## src/rtl/if_stage_pkg.sv

```systemverilog
// Shared constants and types for the instruction-fetch stage.
// PC and instruction-memory widths, the NOP encoding, and the IF/ID register payload.
package if_stage_pkg;

    localparam int          PC_W    = 32;
    localparam int          IMEM_AW = 10;
    localparam logic [31:0] NOP     = 32'h0000_0000;

    typedef struct packed {
        logic [PC_W-1:0] pc;
        logic [PC_W-1:0] pc_plus4;
        logic [31:0]     instr;
        logic            valid;
    } if_id_t;

    // Redirect targets are byte addresses; fetch only ever runs on word boundaries.
    function automatic logic [PC_W-1:0] word_align(input logic [PC_W-1:0] addr);
        return {addr[PC_W-1:2], 2'b00};
    endfunction

endpackage

```

## src/rtl/if_id_reg.sv

```systemverilog
// IF/ID pipeline register: captures the fetched instruction and counts valid deliveries.
// Latency: one cycle from fetch pc/instruction to if_id outputs.
// Backpressure: stall holds every field; bubble (flush/redirect) overrides stall and loads a NOP.
module if_id_reg
    import if_stage_pkg::*;
#(
    parameter logic [31:0] NOP_INSTR = NOP
) (
    input  logic            clk,
    input  logic            rst_n,
    input  logic            stall,
    input  logic            bubble,
    input  logic [PC_W-1:0] fetch_pc,
    input  logic [31:0]     fetch_instr,
    output if_id_t          if_id,
    output logic [31:0]     fetch_count
);

    logic [PC_W-1:0] fetch_pc_plus4;

    assign fetch_pc_plus4 = fetch_pc + PC_W'(4);

    always_ff @(posedge clk or negedge rst_n) begin
        if (!rst_n) begin
            if_id.pc       <= '0;
            if_id.pc_plus4 <= '0;
            if_id.instr    <= NOP_INSTR;
            if_id.valid    <= 1'b0;
            fetch_count    <= '0;
        end else if (bubble) begin
            // A killed slot still records where it came from, which helps debug traces.
            if_id.pc       <= fetch_pc;
            if_id.pc_plus4 <= fetch_pc_plus4;
            if_id.instr    <= NOP_INSTR;
            if_id.valid    <= 1'b0;
        end else if (!stall) begin
            if_id.pc       <= fetch_pc;
            if_id.pc_plus4 <= fetch_pc_plus4;
            if_id.instr    <= fetch_instr;
            if_id.valid    <= 1'b1;
            fetch_count    <= fetch_count + 32'd1;
        end
    end

endmodule

```

## src/rtl/if_stage.sv

```systemverilog
// Instruction-fetch stage: next-PC selection, PC register, and IF/ID register instance.
// Latency: instruction at pc in cycle N appears on if_id_* in cycle N+1.
// Backpressure: stall freezes pc and IF/ID; redirects still move pc; flush/redirect inject a bubble.
module if_stage
    import if_stage_pkg::*;
#(
    parameter logic [31:0] PC_RESET  = 32'h0000_0000,
    parameter logic [31:0] NOP_INSTR = NOP
) (
    input  logic               clk,
    input  logic               rst_n,
    input  logic               stall,
    input  logic               flush,
    input  logic               branch_taken,
    input  logic [PC_W-1:0]    branch_target,
    input  logic               jump,
    input  logic [PC_W-1:0]    jump_target,
    output logic [IMEM_AW-1:0] imem_addr,
    input  logic [31:0]        imem_rdata,
    output logic [PC_W-1:0]    pc,
    output logic [PC_W-1:0]    if_id_pc,
    output logic [PC_W-1:0]    if_id_pc_plus4,
    output logic [31:0]        if_id_instr,
    output logic               if_id_valid,
    output logic [31:0]        fetch_count
);

    logic [PC_W-1:0] next_pc;
    logic            bubble;
    if_id_t          if_id;

    // Branch from EX is older than a jump from ID, so it takes precedence.
    always_comb begin
        next_pc = pc + PC_W'(4);
        if (branch_taken) begin
            next_pc = word_align(branch_target);
        end else if (jump) begin
            next_pc = word_align(jump_target);
        end else if (stall) begin
            next_pc = pc;
        end
    end

    always_ff @(posedge clk or negedge rst_n) begin
        if (!rst_n) begin
            pc <= PC_RESET;
        end else begin
            pc <= next_pc;
        end
    end

    // Higher pc bits are ignored, so memory aliases every 4 KB.
    assign imem_addr = pc[IMEM_AW+1:2];
    assign bubble    = flush | branch_taken | jump;

    if_id_reg #(
        .NOP_INSTR (NOP_INSTR)
    ) u_if_id_reg (
        .clk         (clk),
        .rst_n       (rst_n),
        .stall       (stall),
        .bubble      (bubble),
        .fetch_pc    (pc),
        .fetch_instr (imem_rdata),
        .if_id       (if_id),
        .fetch_count (fetch_count)
    );

    assign if_id_pc       = if_id.pc;
    assign if_id_pc_plus4 = if_id.pc_plus4;
    assign if_id_instr    = if_id.instr;
    assign if_id_valid    = if_id.valid;

endmodule

```

## config.mk

```make
export PLATFORM = ihp-sg13g2
export DESIGN_NAME = if_stage
export DESIGN_NICKNAME = d
export VERILOG_FILES = /design/src/rtl/if_stage_pkg.sv /design/src/rtl/if_id_reg.sv /design/src/rtl/if_stage.sv
export SDC_FILE = /design/constraint.sdc
export NUM_CORES = 1
export LEC_CHECK = 0
export BUFFER_PORTS_ARGS = -buffer_cell sg13g2_buf_4
export CORE_ASPECT_RATIO = 1.1
export CORE_UTILIZATION = 35
export DETAILED_ROUTE_END_ITERATION = 6
export GPL_ROUTABILITY_DRIVEN = 0
export PLACE_DENSITY = 0.69
export SETUP_SLACK_MARGIN = 0.2
export SLEW_MARGIN = 20
export SYNTH_ARGS = -nofsm -noshare
export SYNTH_HDL_FRONTEND = slang
export SYNTH_SLANG_ARGS = --single-unit
export TNS_END_PERCENT = 30
```

## constraint.sdc

```tcl
create_clock -name clk -period 1.3 [get_ports clk]
set_clock_uncertainty 0.1 [all_clocks]
set_input_delay 0.26 -clock clk [delete_from_list [all_inputs] [get_ports clk]]
set_output_delay 0.26 -clock clk [all_outputs]
set_load 0.05 [all_outputs]
```

==> results of run 1 <==
## Yosys cell counts (all sizes together) (10+ instances only)
cell    instances
a21o           10
a21oi          25
a221oi         26
and2           21
buf            88
dfrbpq        155
inv            63
mux2           19
nand2         108
nand2b         11
nand3          24
nand3b         12
nand4          45
nor2           29
nor3           24
nor4           17
o21ai          82
xnor2          49
## final timing paths
kind	end	slack, ns	startpoint	cells past startpoint
max	pc[19]	-0.07	pc[4]	8
max in group asynchronous	u_if_id_reg.if_id[23]	0.66	rst_n	3
min	pc[31]	0.02	branch_target[31]	3
max reg2reg	pc[19]	-0.07	pc[4]	8
min in group asynchronous	pc[29]	0.04	rst_n	1
min reg2reg	u_if_id_reg.fetch_count[21]	0.18	u_if_id_reg.fetch_count[21]	1
## logic make-up after synthesis
kind of cell              synth area share (%)
xor gates and xnor gates                 5.585
AOI/OAI and AO/OA                        10.70
other                                  0.05077
muxes                                    2.412
DFF                                      53.12
and+or+nand+nor                          20.49
buffers and inverters                    7.642
## worst min-delay path: stages
cell	delay, ns
buf_4	0.06
a221oi_1	0.07
nand3b_1	0.04
## cell type report
cell class                 instances  area [sq um]
clock buffer                      58          1569
clock inverter                     5         27.22
fill                            1798         14710
inverter                          63         342.9
multi-input combinational        541          5875
sequential                       155          7704
tie                                6         43.55
timing repair buffer             554          9644
## metrics by stage
stage	total power [mW]	worst slack (ns)	hold slack, ns	utilization (%)	std cells
6_report	15.91	-0.06709	0.02293	63.15	1382
5_1_grt	16.36	-0.1199	0.005821	63.15	1382
4_1_cts	15.65	-0.03441	0.004493	60.76	1349
3_5_place_dp	9.441	-0.1492	0.1781	48.80	1211
3_3_place_gp	9.410	-0.07670	0.1750	48.80	1211
2_1_floorplan	8.392	-0.05978	0.2159	-	853
## routing by layer
layer	share of wire [%]	track usage [%]
Metal2	54	25.16
Metal3	43	15.65
Metal4	3.7	0.5059
Metal5	0.022	0
## repair_timing
action                                  CTS  global route
pin swaps                                87            74
setup buffers                            26            33
endpoints found under the hold margin    48             0
cloned                                    0             0
hold buffers                             49             0
endpoints found under the setup margin  132           181
resized for setup                       240            79
## power breakdown
group	switching [mW]	internal, mW
clock	1.73	3.74
combinational	1.60	1.72
sequential	0.210	6.91
total	3.54	12.4
==> impl_metrics.yaml, run 1 <==
outcome:
  status: "finished, violations left"
  violations: "max-fanout violations, negative setup slack"
route:
  wl_metal2_mm: 24.55
  ant_nets: 0
  drc: 0
  wl_metal3_mm: 19.49
  drtIter0Drc: 628
  route.metal4.wl_mm: 1.709
  viasPerCell: 5.940
  via_count: 8209
  dr.pass1.iters: 5
  wl_mm: 45.75
  wl_per_cell_microns: 33.11
power_and_ir_drop:
  vdd_drop_max_mv: 24.62
  p_leak_nw: 1251
  p_per_area_mw_per_mm2: 631.4
global_route:
  grt_max_degree: 17
  grt_pass1_vias: 8379
  grt_overflow: 0
  track_usage_pct: 10.10
  grt_pass1_wl_mm: 64.35
  antenna_found_initial: 0
cts:
  numCtsBuffers: 49
  clkTransAtPathRegs_ns: 0.03
  clock_sink_count: 155
  cts_tree: "done"
  clockBufferDepth: 3
  ctsHtreeMaxLevel: 5
  clk_latency_ns: 0.37
  cts_root_buf: "buf_8"
layout:
  final_common_cell: "buf_4"
  largest_reg_flops: 93
  finish.net_count: 1472
  area_growth_pct: 76.34
  antennaDiodeCount: 0
  most-common-layout-cells: "buf_4 (183), buf_8 (159), buf_1 (117)"
  drive_above_1_share_pct: 39.58
  stdcell_area_sq_mm: 0.02521
worst_setup_path:
  crit_family: "buffers and inverters"
  slowest_stage: "dfrbpq_2"
  required_ns: 1.43
  arrival_ns: 1.50
  critPathKind: "flip-flop to flip-flop"
  cpPeakStageDelay_ns: 0.19
  cp_cell_sequence: "nand4_1 > buf_2 > nor4_2 > buf_8 > buf_16 > buf_16 > a21o_1 > nand4_1"
  crit_fanout: 8
  worstSetupStartpointType: "flip-flop"
  crit_buf_inv: 4
  crit_path_end_kind: "flip-flop"
timing:
  setup_slack_ns: -0.06709
  fin_crit_ns: 1.367
  max_freq_mhz: 731.5
  worst_slew_pin_slew_ns: 0.2440
  final-max-slew-violation-count: 0
  rsz0062_at_grt: "true"
  setup_violations: 13
  fin_crit_sh_pct: 105.2
  relSlewSlack_pct: 90.27
  finalHoldViolations: 0
  drv_fanout: 1
  fin_setup_tns_ns: -0.2080
synth:
  yosysWarningCount: 1
  synth.distinct_cells: 32
  yosysTopAreaCell: "dfrbpq_1"
  synth_top_cells_by_area: "dfrbpq_1 (53%), nand2_1 (5.5%), o21ai_1 (5.2%), xnor2_1 (5.0%), nand4_1 (3.4%)"
  synth_area_per_cell_sq_um: 16.86
  synth_seq_cells: 155
  synth_flop_cell: "dfrbpq_1"
  netlist_instances: 848
  synth_top_area_share_pct: 53.12
  netlist_area_sq_mm: 0.01429
  yosysSeqAreaShare_pct: 53.12
floorplanning:
  core_sq_mm: 0.03992
  fp.dieW_microns: 227.7
  initial_core_util_pct: 35.81
  rows: 55
  taps: 0
  fp.dieArea_sq_mm: 0.05623
  io_pins: 273
  dieHeight_microns: 247.0
job:
  maxCapViolCount: 0
placement:
  placed_area_sq_mm: 0.01948
  dp_hpwl_mm: 31.64
  port_buffers: 262
min_path:
  hp-class: "input pin to flip-flop"
Note: power is estimated with default switching activity, not from simulation.
==> inputs of run 2 (changes only) <==
--- a/config.mk
+++ b/config.mk
@@ -7,10 +7,11 @@
 export LEC_CHECK = 0
 export BUFFER_PORTS_ARGS = -buffer_cell sg13g2_buf_4
 export CORE_ASPECT_RATIO = 1.1
-export CORE_UTILIZATION = 35
+export CORE_UTILIZATION = 48
+export CTS_BUF_LIST = sg13g2_buf_8
 export DETAILED_ROUTE_END_ITERATION = 6
 export GPL_ROUTABILITY_DRIVEN = 0
-export PLACE_DENSITY = 0.69
+export PLACE_DENSITY = 0.87
 export SETUP_SLACK_MARGIN = 0.2
 export SLEW_MARGIN = 20
 export SYNTH_ARGS = -nofsm -noshare
==> impl_metrics.yaml, run 2 (same netlist as run 1, synthesis figures left out) <==
floorplanning:
  taps: 0
  io_pins: 273
  rows: 47
  fp.dieW_microns: 199.5
  core_sq_mm: 0.02916
  fp.dieArea_sq_mm: 0.04310
  dieHeight_microns: 216.0
  initial_core_util_pct: 49.01
layout:
  stdcell_area_sq_mm: 0.02296
  largest_reg_flops: 93
  most-common-layout-cells: "buf_4 (239), buf_8 (138), buf_1 (116)"
  antennaDiodeCount: 0
  final_cells: 1343
  finish.net_count: 1436
  area_growth_pct: 60.64
  final_common_cell: "buf_4"
  drive_above_1_share_pct: 39.09
  fillers: 1041
placement:
  place_inst: 1210
  port_buffers: 262
  dp_hpwl_mm: 30.28
  placed_area_sq_mm: 0.01947
route:
  route.metal4.wl_mm: 3.126
  drc: 0
  wl_mm: 46.18
  wl_metal2_mm: 23.86
  wl_per_cell_microns: 34.39
  wl_metal3_mm: 19.14
  viasPerCell: 6.406
  ant_nets: 0
  dr.pass1.iters: 5
  via_count: 8603
  drtIter0Drc: 734
cts:
  clockBufferDepth: 3
  numCtsBuffers: 49
  ctsHtreeMaxLevel: 5
  cts_tree: "done"
  clock_sink_count: 155
  clk_latency_ns: 0.31
  clkTransAtPathRegs_ns: 0.03
  cts_root_buf: "buf_8"
timing:
  relSlewSlack_pct: 89.63
  drv_fanout: 1
  fin_setup_tns_ns: -0.3452
  max_freq_mhz: 734.3
  setup_violations: 15
  fin_crit_ns: 1.362
  setup_slack_ns: -0.06183
  fin_crit_sh_pct: 104.8
  worst_slew_pin_slew_ns: 0.2600
  rsz0062_at_grt: "true"
  final-max-slew-violation-count: 0
  finalHoldViolations: 0
outcome:
  violations: "max-fanout violations, negative setup slack"
  status: "finished, violations left"
worst_setup_path:
  crit_path_end_kind: "flip-flop"
  critPathKind: "flip-flop to flip-flop"
  required_ns: 1.38
  arrival_ns: 1.44
  worstSetupStartpointType: "flip-flop"
  crit_fanout: 6
global_route:
  track_usage_pct: 12.62
  grt_pass1_vias: 8051
  antenna_found_initial: 0
  grt_overflow: 0
  grt_max_degree: 17
  grt_pass1_wl_mm: 61.34
power_and_ir_drop:
  sequentialPowerShare_pct: 50.0
  vdd_drop_max_mv: 11.39
  p_leak_nw: 665.9
  switching_share_pct: 23.24
  netSwitchingPower_mw: 3.298
  internal_power_mw: 10.89
  pwr-share-comb_pct: 19.3
  p_per_area_mw_per_mm2: 618.0
  power_frac_clock_pct: 30.8
  report.power.total_mw: 14.19
job:
  maxCapViolCount: 0
min_path:
  hp-class: "input pin to flip-flop"
run 2: changes by cell type in the layout (fill, tap and decap cells not counted), sizes merged:
cell,change
buf,-8
dlygate4sd3,-37
inv,+6
run 2: final cells by class:
class                           instances  area (sq um)  share of cell area [%]
Sequential cell                       155          7675                   33.43
Clock buffer                           49          1156                   5.034
Tie cell                                6         43.55                  0.1896
Clock inverter                         11         59.88                  0.2608
Inverter                               63         342.9                   1.493
Timing Repair Buffer                  518          7822                   34.07
Multi-Input combinational cell        541          5862                   25.53
run 2: worst paths after layout:
check / start / endpoint / slack (ns) / cells after the start
setup / recovery: pc[17] / pc[26] / -0.06 / 7
hold reg to reg: u_if_id_reg.if_id[36] / u_if_id_reg.if_id[36] / 0.19 / 2
min in group asynchronous: rst_n / u_if_id_reg.fetch_count[17] / 0.20 / 2
setup reg to reg: pc[17] / pc[26] / -0.06 / 7
max in group asynchronous: rst_n / u_if_id_reg.if_id[25] / 0.56 / 3
hold / removal: imem_rdata[29] / u_if_id_reg.if_id[30] / 0.02 / 3
run 2: metrics by stage:
step | setup WS [ns] | hold slack (ns) | utilization, %
4_1_cts | 0.003071 | 0.0004859 | 73.44
3_3_place_gp | -0.1564 | 0.1739 | 66.77
3_5_place_dp | -0.1296 | 0.1762 | 66.77
6_report | -0.06183 | 0.02063 | 78.73
5_1_grt | -0.1614 | -0.0009176 | 78.73
2_1_floorplan | -0.05978 | 0.2159 | -
run 2: critical path, cell delays in order, from the launching register on:
cell and delay, ns:
dfrbpq_2 0.18, nand4_1 0.19, nor4_2 0.22, buf_8 0.14, buf_16 0.09, buf_16 0.07, nand4_1 0.14, nand4_1 0.10
run 2: what timing repair did:
item                       CTS  global route
setup endpoints to repair  110           150
gates resized for setup     51           151
hold buffers                 5             7
pin swaps                   35            86
setup buffers               31            30
gates cloned                 0             0
hold endpoints to repair     5             7
run 2: power by group through the flow:
stage	logic [mW]	clock network, mW	registers (mW)
after detailed placement	2.26	0	7.14
after global routing	2.86	4.57	7.11
after CTS	2.40	4.31	7.07
after global placement	2.22	0	7.13
final	2.73	4.37	7.09
after floorplan	0.630	0	7.76
run 2: routing by layer:
metal	global-route usage (%)	share of wire, %	vias up
Metal5	0	0.10	-
Metal4	0.2381	6.8	7
Metal3	19.03	41	469
Metal2	32.72	52	4124
Metal1	-	-	4003
==> inputs of run 3 (changes only) <==
--- a/config.mk
+++ b/config.mk
@@ -7,11 +7,11 @@
 export LEC_CHECK = 0
 export BUFFER_PORTS_ARGS = -buffer_cell sg13g2_buf_4
 export CORE_ASPECT_RATIO = 1.1
-export CORE_UTILIZATION = 48
+export CORE_UTILIZATION = 55
 export CTS_BUF_LIST = sg13g2_buf_8
 export DETAILED_ROUTE_END_ITERATION = 6
 export GPL_ROUTABILITY_DRIVEN = 0
-export PLACE_DENSITY = 0.87
+export PLACE_DENSITY = 0.94
 export SETUP_SLACK_MARGIN = 0.2
 export SLEW_MARGIN = 20
 export SYNTH_ARGS = -nofsm -noshare
==> constraint.sdc (replaced) <==
create_clock -name clk -period 1.8 [get_ports clk]
set_clock_uncertainty 0.1 [all_clocks]
set_input_delay 0.36 -clock clk [delete_from_list [all_inputs] [get_ports clk]]
set_output_delay 0.36 -clock clk [all_outputs]
set_load 0.05 [all_outputs]
==> impl_metrics.yaml, run 3 (same netlist as run 1, synthesis figures left out) <==
placement:
  dp_hpwl_mm: 29.12
  port_buffers: 262
  placed_area_sq_mm: 0.01838
global_route:
  grt_pass1_vias: 7565
  grt_overflow: 0
  grt_pass1_wl_mm: 57.00
  antenna_found_initial: 0
  track_usage_pct: 13.06
  grt_max_degree: 17
power_and_ir_drop:
  p_leak_nw: 543.8
  report.power.total_mw: 9.771
  p_per_area_mw_per_mm2: 496.4
  vdd_drop_max_mv: 9.635
floorplanning:
  taps: 0
  core_sq_mm: 0.02547
  dieHeight_microns: 204.1
  fp.dieW_microns: 188.7
  initial_core_util_pct: 56.13
  io_pins: 273
  fp.dieArea_sq_mm: 0.03851
  rows: 44
cts:
  cts_root_buf: "buf_8"
  holdBufCountCts: 0
  cts_tree: "done"
  ctsHtreeMaxLevel: 5
  clockBufferDepth: 3
  clk_latency_ns: 0.30
  clkTransAtPathRegs_ns: 0.03
  clock_sink_count: 155
  numCtsBuffers: 49
route:
  wl_metal3_mm: 16.77
  wl_mm: 38.45
  drc: 0
  dr.pass1.iters: 5
  ant_nets: 0
  via_count: 7690
  highest_layer: "Metal5"
  wl_per_cell_microns: 31.56
  route.metal4.wl_mm: 2.062
  wl_metal2_mm: 19.57
  viasPerCell: 6.314
  drtIter0Drc: 508
timing:
  rsz0062_at_grt: "true"
  final-max-slew-violation-count: 0
  drv_fanout: 1
  timing.hold.ws_ns: 0.1219
  fin_setup_tns_ns: 0
  relSlewSlack_pct: 85.67
  setup_violations: 0
  worst_slew_pin_slew_ns: 0.3593
  fin_crit_ns: 1.569
  finalHoldViolations: 0
  max_freq_mhz: 637.2
  fin_crit_sh_pct: 87.19
worst_setup_path:
  crit_path_end_kind: "flip-flop"
  worstSetupStartpointType: "flip-flop"
  crit_fanout: 8
  critPathKind: "flip-flop to flip-flop"
  required_ns: 1.88
  arrival_ns: 1.65
layout:
  area_growth_pct: 37.71
  fillers: 991
  most-common-layout-cells: "buf_4 (263), dfrbpq_1 (154), buf_1 (111)"
  stdcell_area_sq_mm: 0.01968
  finish.net_count: 1317
  drive_above_1_share_pct: 28.41
  final_common_cell: "buf_4"
  largest_reg_flops: 93
  antennaDiodeCount: 0
outcome:
  status: "finished, violations left"
  violations: "max-fanout violations"
job:
  maxCapViolCount: 0
min_path:
  hp-class: "input pin to flip-flop"
[run 3: changes by cell type in the layout (fill, tap and decap cells not counted), sizes merged]
cell / change
buf: -107
dlygate4sd3: -12
inv: -6
[run 3: path summary, 6_finish.rpt]
check                                       from                     to  slack [ns]  cells after the start
max                                        pc[2]                 pc[18]        0.23                      6
min                               imem_rdata[10]  u_if_id_reg.if_id[11]        0.12                      3
max reg2reg                                pc[2]                 pc[18]        0.23                      6
min reg2reg                u_if_id_reg.if_id[87]  u_if_id_reg.if_id[87]        0.19                      2
max in group asynchronous                  rst_n   u_if_id_reg.if_id[1]        0.90                      4
min in group asynchronous                  rst_n                 pc[30]        0.20                      1
[run 3: final cells by class]
class	count	area, sq um	area share [%]
Sequential cell	155	7595	38.58
Multi-Input combinational cell	541	5641	28.66
Tie cell	6	43.55	0.2212
Clock buffer	49	1156	5.872
Inverter	63	342.9	1.742
Timing Repair Buffer	399	4879	24.79
Clock inverter	5	27.22	0.1383
[run 3: layer usage]
| metal | global-route usage (%) | vias to the layer above |
|---|---|---|
| Metal1 | - | 3759 |
| Metal2 | 33.97 | 3598 |
| Metal3 | 19.65 | 328 |
| Metal4 | 0.3381 | 5 |
| Metal5 | 0 | - |
[run 3: per-stage QoR]
| stage | setup slack [ns] | cells | util (%) |
|---|---|---|---|
| floorplan | 0.2818 | 853 | - |
| global placement | 0.1553 | 1156 | 72.19 |
| detailed placement | 0.1153 | 1156 | 72.19 |
| CTS | 0.1977 | 1210 | 76.87 |
| global route | 0.1454 | 1218 | 77.29 |
| finish | 0.2307 | 1218 | 77.29 |
[run 3: worst max-delay path, cell delays in order, from the launching register on]
cell,delay [ns]
dfrbpq_1,0.19
nand4_1,0.20
buf_1,0.19
buf_1,0.18
nor4_1,0.26
xor2_1,0.19
a21o_1,0.14
[run 3: what timing repair did]
| item | CTS | global route |
|---|---|---|
| pin swaps | 0 | 5 |
| resized for setup | 1 | 7 |
| setup buffers | 0 | 8 |
| endpoints found under the setup margin | 2 | 32 |
[run 3: power breakdown]
group	internal, mW	switching (mW)
combinational	0.591	0.967
sequential	4.96	0.160
clock	2.00	1.09
